==> src/rtl/r5_serializer_if.sv <==
// Handshake/bus bundle for r5_serializer: parallel 5-sample frame in, serial complex stream out.
// slave = the serializer's view, master = the upstream/downstream environment's view.
interface r5_serializer_if #(
    parameter int DW = 32
);
    logic                 in_valid;
    logic                 in_ready;
    logic [5*DW-1:0]      x_re;
    logic [5*DW-1:0]      x_img;
    logic                 out_valid;
    logic                 out_ready;
    logic signed [DW-1:0] y_re;
    logic signed [DW-1:0] y_img;
    logic [2:0]           y_idx;
    logic                 y_last;

    modport master (
        output in_valid, x_re, x_img, out_ready,
        input  in_ready, out_valid, y_re, y_img, y_idx, y_last
    );

    modport slave (
        input  in_valid, x_re, x_img, out_ready,
        output in_ready, out_valid, y_re, y_img, y_idx, y_last
    );
endinterface

==> src/rtl/r5_serializer.sv <==
// Radix-5 butterfly output serializer: one 5-sample complex frame in, one sample per cycle out.
// Optional build macro R5_SER_CONJ_EN conjugates the output stream (y_img negated, wrapping).
module r5_serializer #(
    parameter int DW = 32
) (
    input logic            clk,
    input logic            rst,
    r5_serializer_if.slave bus
);
    typedef enum logic {EMPTY = 1'b0, DRAIN = 1'b1} state_t;

    localparam logic [2:0] LAST_IDX = 3'd4;

    state_t               state_q, state_d;
    logic [2:0]           idx_q, idx_d;
    logic signed [DW-1:0] hold_re_q  [5];
    logic signed [DW-1:0] hold_img_q [5];
    logic                 last_beat;
    logic                 load;

`ifdef R5_SER_CONJ_EN
    // Two's complement negate at DW bits; the most negative value maps to itself.
    function automatic logic signed [DW-1:0] conj_wrap(input logic signed [DW-1:0] v);
        return -v;
    endfunction
`endif

    // The last beat frees the holding register in the same cycle, enabling zero-bubble frames.
    assign last_beat = (state_q == DRAIN) && (idx_q == LAST_IDX) && bus.out_ready;
    assign load      = bus.in_valid && ((state_q == EMPTY) || last_beat);

    always_ff @(posedge clk or posedge rst) begin
        if (rst) begin
            state_q <= EMPTY;
            idx_q   <= '0;
            for (int k = 0; k < 5; k++) begin
                hold_re_q[k]  <= '0;
                hold_img_q[k] <= '0;
            end
        end else begin
            state_q <= state_d;
            idx_q   <= idx_d;
            if (load) begin
                for (int k = 0; k < 5; k++) begin
                    hold_re_q[k]  <= bus.x_re[k*DW +: DW];
                    hold_img_q[k] <= bus.x_img[k*DW +: DW];
                end
            end
        end
    end

    always_comb begin
        state_d = state_q;
        idx_d   = idx_q;
        case (state_q)
            EMPTY: begin
                if (bus.in_valid) begin
                    state_d = DRAIN;
                    idx_d   = '0;
                end
            end
            DRAIN: begin
                if (bus.out_ready) begin
                    if (idx_q != LAST_IDX) begin
                        idx_d = idx_q + 3'd1;
                    end else begin
                        idx_d   = '0;
                        state_d = bus.in_valid ? DRAIN : EMPTY;
                    end
                end
            end
        endcase
    end

    // Outputs depend only on registered state and out_ready (for in_ready); no in_valid path.
    always_comb begin
        bus.in_ready  = (state_q == EMPTY) || last_beat;
        bus.out_valid = (state_q == DRAIN);
        bus.y_idx     = (state_q == DRAIN) ? idx_q : 3'd0;
        bus.y_last    = (state_q == DRAIN) && (idx_q == LAST_IDX);
        bus.y_re      = hold_re_q[idx_q];
`ifdef R5_SER_CONJ_EN
        bus.y_img     = conj_wrap(hold_img_q[idx_q]);
`else
        bus.y_img     = hold_img_q[idx_q];
`endif
    end
endmodule

==> src/flat_wrapper.sv <==
// flat-port wrapper written by rule: the top's interface ports become plain ports
module r5_serializer_flat 
#(
    parameter int DW = 32
)
  (clk, rst, bus_in_valid, bus_x_re, bus_x_img, bus_out_ready, bus_in_ready, bus_out_valid, bus_y_re, bus_y_img, bus_y_idx, bus_y_last);
  r5_serializer_if #(.DW(DW)) bus_i ();
  input logic clk;
  input logic rst;
  input wire logic [$bits(bus_i.in_valid)-1:0] bus_in_valid;
  input wire logic [$bits(bus_i.x_re)-1:0] bus_x_re;
  input wire logic [$bits(bus_i.x_img)-1:0] bus_x_img;
  input wire logic [$bits(bus_i.out_ready)-1:0] bus_out_ready;
  output wire logic [$bits(bus_i.in_ready)-1:0] bus_in_ready;
  output wire logic [$bits(bus_i.out_valid)-1:0] bus_out_valid;
  output wire logic [$bits(bus_i.y_re)-1:0] bus_y_re;
  output wire logic [$bits(bus_i.y_img)-1:0] bus_y_img;
  output wire logic [$bits(bus_i.y_idx)-1:0] bus_y_idx;
  output wire logic [$bits(bus_i.y_last)-1:0] bus_y_last;
  assign bus_i.in_valid = bus_in_valid;
  assign bus_i.x_re = bus_x_re;
  assign bus_i.x_img = bus_x_img;
  assign bus_i.out_ready = bus_out_ready;
  assign bus_in_ready = bus_i.in_ready;
  assign bus_out_valid = bus_i.out_valid;
  assign bus_y_re = bus_i.y_re;
  assign bus_y_img = bus_i.y_img;
  assign bus_y_idx = bus_i.y_idx;
  assign bus_y_last = bus_i.y_last;
  r5_serializer #(.DW(DW)) u_core (.clk(clk), .rst(rst), .bus(bus_i));
endmodule
==> config.mk <==
export PLATFORM = ihp-sg13g2
export DESIGN_NAME = r5_serializer_flat
export DESIGN_NICKNAME = d
export VERILOG_FILES = /design/src/rtl/r5_serializer_if.sv /design/src/rtl/r5_serializer.sv /design/src/flat_wrapper.sv
export SDC_FILE = /design/constraint.sdc
export NUM_CORES = 1
export LEC_CHECK = 0
export ABC_AREA = 0
export BUFFER_PORTS_ARGS = -buffer_cell sg13g2_buf_2
export CORE_UTILIZATION = 35
export DETAILED_ROUTE_END_ITERATION = 6
export HOLD_SLACK_MARGIN = 0.15
export PLACE_DENSITY = 0.57
export SYNTH_ARGS = -nofsm -noshare
export SYNTH_HDL_FRONTEND = slang
export SYNTH_SLANG_ARGS = --single-unit
export TNS_END_PERCENT = 5
==> constraint.sdc <==
create_clock -name clk -period 19.89 [get_ports clk]
set_clock_uncertainty 0.2 [all_clocks]
set_input_delay 1.989 -clock clk [delete_from_list [all_inputs] [get_ports clk]]
set_output_delay 1.989 -clock clk [all_outputs]
set_load 0.02 [all_outputs]
==> results of run 1 <==
sequential cells by signal, summed over array words and instances (netlist names):
name / flops
u_core.hold_re_q: 160
u_core.hold_img_q: 160
u_core.bus.out_valid: 1
u_core.idx_q: 3
cells by family after synthesis:
family,after synthesis,synth area share
muxes,417,0.271
DFF,324,0.569
AOI/OAI and AO/OA,169,0.0591
buffers and inverters,92,0.0707
and+or+nand+nor,80,0.0300
where the power goes:
group          total [mW]  switching [mW]  internal [mW]
sequential           1.41          0.0919           1.32
combinational        1.18           0.441          0.734
clock               0.624           0.205          0.417
layout by cell type, fill, tap and decap left out, types with 2 or more instances in the layout:
cell type      count
mux2_1           417
a22oi_1           65
buf_2            393
inv_1              5
buf_16            57
nand2_1            2
and2_1            32
a21oi_1           33
o21ai_1           71
dfrbpq_1         324
buf_1            172
dlygate4sd3_1    315
nand2b_1           3
nor2_1             6
nand3b_1          33
final timing paths:
path	to	cells past startpoint	slack, ps
max in group asynchronous	u_core.hold_re_q[152]	9	15970
worst max-delay path	bus_in_ready	4	15220
worst max register to register	u_core.hold_img_q[133]	12	17020
worst min-delay path	u_core.hold_img_q[62]	1	150
min in group asynchronous	u_core.hold_img_q[71]	2	1810
worst min register to register	u_core.hold_img_q[62]	1	150
metal layers:
| metal | vias to the layer above | share of wire |
|---|---|---|
| Metal4 | 2 | 0.015 |
| Metal1 | 5927 | - |
| Metal2 | 5658 | 0.57 |
| Metal3 | 129 | 0.41 |
| Metal5 | - | 0.000014 |
worst max-delay path: cells and delay by family:
family	cells	cell delay, ps
buffers and inverters	2	250
AOI/OAI and AO/OA	1	170
and+or+nand+nor	1	70
per-stage QoR:
step | total power [mW] | instance area, um^2
floorplan | 2.00 | 27900
global placement | 2.23 | 30800
finish | 3.21 | 38500
detailed placement | 2.23 | 30800
global route | 3.35 | 38500
CTS | 3.21 | 38500
area by class of cell:
class | instances | share of cell area
flip-flops and latches | 324 | 0.412
multi-input cells | 666 | 0.261
repair buffers | 880 | 0.259
clock buffers | 57 | 0.0671
inverters | 5 | 0.000707
clock inverters | 1 | 0.000283
synthesized netlist by cell type, drive strengths merged:
| library cell | count | area (um^2) |
|---|---|---|
| inv | 5 | 27.2 |
| dfrbpq | 324 | 15900 |
| nand2 | 3 | 25.4 |
| a22oi | 65 | 705 |
| nand3b | 33 | 419 |
| nand3 | 1 | 9.07 |
| o21ai | 71 | 644 |
| nor2 | 6 | 43.5 |
| nor3 | 1 | 9.07 |
| nand2b | 4 | 41.7 |
| and2 | 32 | 290 |
| a21oi | 33 | 299 |
| mux2 | 417 | 7570 |
| buf | 87 | 1950 |
==> impl_metrics.csv, run 1 <==
group,metric,value,unit
die,initial_core_util,0.354,
synthesis,syn_area,0.0279,mm^2
cts,cts_resized,0,
cells_and_area,fillCellCount,4325,
route,via_per_inst,6.06,
setup_path,path_cells,"buf_2, nand2b_1, o21ai_1, buf_2",
global_routing,antenna_found_initial,0,
timing,timing_max_transition_violations_final,0,
route,first_pass_iters,6,
cts,clkSinkCount,324,
route,route.detailed.drc,0,
timing,drv_fanout,0,
cts,cts_buffers,50,
die,core,0.0788,mm^2
cts,cts_tree,"done",
global_routing,track_usage,0.0885,
power,vdd_drop_max,0.00105,V
cells_and_area,multiInputGateArea,0.0101,mm^2
cells_and_area,drive_gt1_frac,0.234,
place,preCtsSetupSlack,15230,ps
cts,cts_root_buf,"buf_16",
setup_path,critPathArrivalTime,2480,ps
synthesis,avgSynthCellArea,25.8,um^2
min_path,worstHoldStart,"u_core.hold_img_q[62]",
timing,fmax,214,MHz
timing,setup_viol,0,
cts,clock_path_buffers,3,
cts,cts_setup_buffers,0,
die,die_area,0.101,mm^2
die,row_count,74,
die,nWellTaps,0,
cells_and_area,register_area,0.0159,mm^2
die,chipHeight,317,um
synthesis,yosys_warnings,1,
route,drt-metal2-wl,39700,um
power,power_density,83.3,mW/mm^2
die,die_x,317,um
setup_path,worstSetupPathType,"input pin to output pin",
global_routing,grt_overflow,0,
power,power.leakage,2880,nW
route,wl_metal3,28700,um
route,wl_metal4,1040,um
synthesis,synth_cells,1082,
setup_path,critPathMaxStageDelay,170,ps
global_routing,grt_pass1_wl,103000,um
place,dp_hpwl,51800,um
route,finalWirelength,69400,um
setup_path,start_kind,"input pin",
global_routing,grt.busiest_layer,"Metal2",
timing,rsz0062_at_grt,"no",
global_routing,grt_pass1_vias,13200,
synthesis,seq_area_frac_synth,0.569,
setup_path,rr_startpoint,"u_core.idx_q[0]",
place,io_buffers,393,
min_path,holdCritPathClass,"flip-flop to flip-flop",
timing,holdWs,149,ps
timing,worst_slack,15220,ps
timing,relSlewSlack,0.840,
setup_path,worst-path-max-fanout,7,
global_routing,grt_max_degree,9,
cells_and_area,diodes,0,
setup_path,cp-startpoint,"bus_out_ready",
setup_path,crit_path_frequent_cell,"buf_2",
global_routing,grt_util_metal2,0.233,
cells_and_area,postLayoutCoreUtil,0.489,
route,avgRoutedWirePerCell,35.9,um
route,drtIter0Drc,572,
synthesis,ys_ff_latch,324,
route,detail-route-antenna-nets,0,
run,cap_viol_max_count,0,
die,pin_count,394,
global_routing,metal4_usage,0.000759,
place,dp.cells,1560,
status,status,"finished clean",
cts,h-tree-depth,3,
cts,clkTransAtPathRegs,30,ps
setup_path,endpoint_kind,"output pin",
synthesis,yosysUniqueCellTypes,20,
route,vias,11700,
global_routing,gr-usage-metal3,0.131,
timing,period_share,0.235,
timing,worstMarginPinSlew,402,ps
place,place_congestion,0.566,
timing,setup-tns-final,0,ps
synthesis,syn_nets,1406,
cts,cts_hold_buf,315,
cells_and_area,stdcell_count,1933,
setup_path,cp_slowest_cell,"o21ai_1",
cells_and_area,syn_to_final_growth,38.0,%
setup_path,required,17700,ps
timing,period_needed,4670,ps
timing,hold_viol_final,0,
cts,clock_latency,280,ps
cells_and_area,fin_nets,2251,
No activity file was read; power rests on OpenSTA's default activity.
==> run 2, diff against run 1 <==
PLACE_DENSITY = 0.6   (was 0.57)
clock period = 4.25 ns   (was 19.89 ns; I/O delays follow)
==> impl_metrics.csv, run 2 (synthesized netlist as in run 1, its figures left out) <==
group,metric,value,unit
cells_and_area,layout_common_cells,"dlygate4sd3_1 (621), mux2_1 (417), buf_2 (396), dfrbpq_1 (324), buf_1 (167)",
cells_and_area,stdcell_count,2237,
power,power_density,354,mW/mm^2
cells_and_area,diodes,0,
timing,setup-tns-final,0,ps
route,vias,13300,
die,die_area,0.101,mm^2
timing,worstMarginPinSlew,732,ps
power,p_sw,3.61,mW
die,row_count,74,
die,initial_core_util,0.354,
route,via_per_inst,5.95,
power,vdd_drop_max,0.00448,V
setup_path,start_kind,"flip-flop",
cts,clock_path_buffers,3,
global_routing,antenna_found_initial,0,
power,internal-power,11.8,mW
min_path,holdCritPathClass,"flip-flop to flip-flop",
cts,clock_latency,270,ps
timing,rsz0062_at_grt,"no",
global_routing,grt_overflow,0,
cells_and_area,postLayoutCoreUtil,0.552,
route,finalWirelength,78600,um
setup_path,worst-path-max-fanout,8,
cts,cts_root_buf,"buf_16",
route,drtIter0Drc,885,
place,io_buffers,393,
cts,clkSinkCount,324,
route,avgRoutedWirePerCell,35.1,um
die,nWellTaps,0,
place,place_congestion,0.566,
die,chipHeight,317,um
global_routing,grt_pass1_wl,103000,um
power,power.leakage,2710,nW
cts,clkTransAtPathRegs,20,ps
cells_and_area,drive_gt1_frac,0.204,
setup_path,worstSetupPathType,"flip-flop to output pin",
global_routing,track_usage,0.0891,
place,dp.cells,1558,
cts,cts_buffers,50,
timing,relSlewSlack,0.708,
power,seqPwrFrac,0.435,
timing,drv_fanout,0,
run,cap_viol_max_count,0,
route,detail-route-antenna-nets,0,
status,status,"finished clean",
cells_and_area,layout_commonest_cell,"dlygate4sd3_1",
cells_and_area,finalInstanceArea,0.0435,mm^2
timing,fmax,366,MHz
timing,setup_viol,0,
power,combPwrFrac,0.375,
route,first_pass_iters,5,
timing,worst_slack,1520,ps
route,route.detailed.drc,0,
setup_path,critPathArrivalTime,2110,ps
die,core,0.0788,mm^2
global_routing,grt_max_degree,9,
place,preCtsSetupSlack,1870,ps
setup_path,required,3620,ps
timing,period_needed,2730,ps
cts,h-tree-depth,3,
die,die_x,317,um
place,post_dp_cell_area,0.0308,mm^2
cts,cts_setup_buffers,0,
die,pin_count,394,
cells_and_area,fin_nets,2555,
timing,period_share,0.643,
cells_and_area,syn_to_final_growth,55.9,%
place,dp_hpwl,52700,um
cts,cts_tree,"done",
power,swShare,0.235,
timing,hold_viol_final,0,
setup_path,endpoint_kind,"output pin",
global_routing,grt_pass1_vias,12900,
timing,timing_max_transition_violations_final,0,
power,pwr-share-clk,0.190,
cells_and_area,reg.largest.list,"u_core.hold_img_q: 160 flops, u_core.hold_re_q: 160 flops, u_core.idx_q: 3 flops",
run 2: cell types whose count changed in the layout (fill, tap and decap cells not counted), sizes merged:
cell         before  now
buf             622  620
dlygate4sd3     315  621
run 2: layout make-up:
type / instances / area, um^2
fillers: 3839 / 35300
flip-flops and latches: 324 / 15900
repair buffers: 1184 / 14900
multi-input cells: 666 / 10100
clock buffers: 57 / 2590
inverters: 5 / 29.0
clock inverters: 1 / 10.9
run 2: power groups by stage:
stage	Clock, mW	Sequential, mW	Combinational, mW
floorplan	0	6.55	2.77
global placement	0	6.70	3.76
detailed placement	0	6.71	3.77
CTS	2.94	6.69	4.79
global route	3.07	6.81	6.17
finish	2.93	6.69	5.77
run 2: per-stage QoR:
step	total power, mW	hold slack, ps
6_report	15.4	124
4_1_cts	14.4	111
2_1_floorplan	9.32	97.8
5_1_grt	16.0	145
3_5_place_dp	10.5	109
3_3_place_gp	10.5	108
run 2: worst max-delay path: stages, from the launching register on:
cell      delay (ps)
dfrbpq_1         220
buf_1            160
buf_1            180
buf_1            150
buf_1            200
buf_1            200
buf_1            180
buf_1            200
nand3b_1         150
o21ai_1           70
buf_2            130
run 2: timing repair:
| item | in CTS | in global routing |
|---|---|---|
| hold buffers | 325 | 296 |
| endpoints found under the hold margin | 321 | 157 |
| gates resized for setup | 0 | 0 |
run 2: path summary, 6_finish.rpt:
check / from / depth (start not counted) / slack (ps) / end
worst max-delay path: u_core.idx_q[0] / 10 / 1520 / bus_y_img[4]
worst min-delay path: u_core.hold_img_q[94] / 1 / 120 / u_core.hold_img_q[94]
worst max register to register: u_core.idx_q[1] / 10 / 1710 / u_core.hold_img_q[74]
worst min register to register: u_core.hold_img_q[94] / 1 / 120 / u_core.hold_img_q[94]
max in group asynchronous: rst / 7 / 2410 / u_core.hold_re_q[59]
min in group asynchronous: rst / 2 / 240 / u_core.hold_img_q[1]
run 2: layer usage:
| layer | up-vias | routed length (um) | part of all wire | global-route usage |
|---|---|---|---|---|
| Metal4 | 2 | 3800 | 0.048 | 0.00384 |
| Metal2 | 6427 | 44700 | 0.57 | 0.235 |
| Metal1 | 6517 | - | - | - |
| Metal5 | - | 3 | 0.000038 | 0 |
| Metal3 | 371 | 30100 | 0.38 | 0.129 |
==> run 3, diff against run 2 <==
PLACE_DENSITY = 0.57   (was 0.6)
clock period = 2.8 ns   (was 4.25 ns; I/O delays follow)
==> impl_metrics.csv, run 3 (synthesized netlist as in run 1, its figures left out) <==
group,metric,value,unit
status,status,"finished clean",
power,power_density,536,mW/mm^2
route,drt-metal2-wl,44100,um
setup_path,endpoint_kind,"flip-flop",
global_routing,gr-usage-metal3,0.129,
cells_and_area,syn_to_final_growth,56.1,%
die,die_x,317,um
route,first_pass_iters,5,
die,row_count,74,
route,avgRoutedWirePerCell,34.5,um
cells_and_area,register_area,0.0159,mm^2
place,dp_hpwl,52900,um
global_routing,metal4_usage,0.00266,
timing,worstMarginPinSlew,676,ps
cts,cts_root_buf,"buf_16",
cts,clock_latency,280,ps
power,power.leakage,2700,nW
timing,relSlewSlack,0.731,
setup_path,worst-path-max-fanout,8,
route,wl_metal4,3400,um
timing,fmax,393,MHz
global_routing,grt_pass1_vias,13000,
global_routing,grt_pass1_wl,102000,um
die,pin_count,394,
cells_and_area,diodes,0,
cells_and_area,fin_nets,2563,
cells_and_area,reg.largest.list,"u_core.hold_img_q: 160 flops, u_core.hold_re_q: 160 flops, u_core.idx_q: 3 flops",
cts,cts_setup_buffers,0,
cells_and_area,drive_gt1_frac,0.208,
route,finalWirelength,77600,um
cts,clkSinkCount,324,
die,chipHeight,317,um
global_routing,grt_util_metal2,0.235,
power,vdd_drop_max,0.00970,V
place,io_buffers,393,
global_routing,track_usage,0.0890,
cts,cts_buffers,50,
route,route.detailed.drc,0,
setup_path,worstSetupPathType,"input pin to flip-flop",
die,core,0.0788,mm^2
power,finalPower,23.3,mW
cts,h-tree-depth,3,
timing,hold_viol_final,0,
run,cap_viol_max_count,0,
route,vias,13400,
die,die_area,0.101,mm^2
route,via_per_inst,5.95,
timing,drv_fanout,0,
cells_and_area,multiInputGateArea,0.0101,mm^2
min_path,holdCritPathClass,"flip-flop to flip-flop",
route,detail-route-antenna-nets,0,
cells_and_area,layout_common_cells,"dlygate4sd3_1 (618), mux2_1 (417), buf_2 (406), dfrbpq_1 (324), buf_1 (167)",
timing,setup_viol,0,
global_routing,grt.busiest_layer,"Metal2",
place,place_congestion,0.569,
min_path,worstHoldPathCells,1,
die,nWellTaps,0,
global_routing,grt_max_degree,9,
cts,clkTransAtPathRegs,30,ps
timing,timing_max_transition_violations_final,0,
route,wl_metal3,30000,um
route,drtIter0Drc,733,
cells_and_area,layout_commonest_cell,"dlygate4sd3_1",
global_routing,grt_overflow,0,
setup_path,reg2reg_depth,8,
global_routing,antenna_found_initial,0,
setup_path,critPathArrivalTime,2500,ps
die,initial_core_util,0.354,
setup_path,start_kind,"input pin",
cts,cts_tree,"done",
timing,period_share,0.910,
timing,setup-tns-final,0,ps
setup_path,required,2750,ps
cells_and_area,fillCellCount,3864,
timing,period_needed,2550,ps
cts,clock_path_buffers,3,
timing,rsz0062_at_grt,"no",
run 3: cell types whose count changed in the layout (fill, tap and decap cells not counted), sizes merged:
cell / previous run / this run
dlygate4sd3: 621 / 618
buf: 620 / 631
run 3: path summary, 6_finish.rpt:
kind	startpoint	to	slack [ps]
setup / recovery	bus_out_ready	u_core.hold_re_q[101]	250
hold / removal	u_core.hold_img_q[118]	u_core.hold_img_q[118]	130
setup reg to reg	u_core.idx_q[1]	u_core.hold_re_q[101]	390
hold reg to reg	u_core.hold_img_q[118]	u_core.hold_img_q[118]	130
max in group asynchronous	rst	u_core.hold_re_q[90]	1570
min in group asynchronous	rst	u_core.hold_img_q[48]	260
run 3: critical path, cell delays in order:
cell and delay [ps]:
dlygate4sd3_1 360, buf_2 120, nand2b_1 70, o21ai_1 200
nand2_2 250, buf_2 200, buf_1 190, buf_1 240
mux2_1 180, dlygate4sd3_1 390
run 3: metrics by stage:
stage	hold WS, ps	std cells	util	setup WS [ps]	cell area (um^2)
2_1_floorplan	97.8	1082	-	703	27900
3_3_place_gp	109	1569	0.392	681	30900
3_5_place_dp	110	1569	0.392	684	30900
4_1_cts	-34.8	1954	0.492	346	38800
5_1_grt	150	2245	0.553	156	43600
6_report	126	2245	0.553	253	43600
run 3: layer usage:
layer / vias up / part of all wire
Metal3: 357 / 0.39
Metal5: - / 0.00054
Metal1: 6544 / -
Metal2: 6449 / 0.57
Metal4: 8 / 0.044
run 3: cell type report:
cell class	count	area share
clock buffer	57	0.0594
clock inverter	1	0.000250
inverter	5	0.000750
multi-input combinational	666	0.231
sequential	324	0.364
timing repair buffer	1192	0.344
run 3: repair_timing:
item / CTS / global route
hold endpoints to repair: 324 / 159
gates resized for setup: 0 / 0
hold buffers: 327 / 291
run 3: where the power goes:
part	switching (mW)	internal (mW)
clock	1.47	2.96
combinational	3.18	5.55
sequential	0.807	9.36
total	5.46	17.9
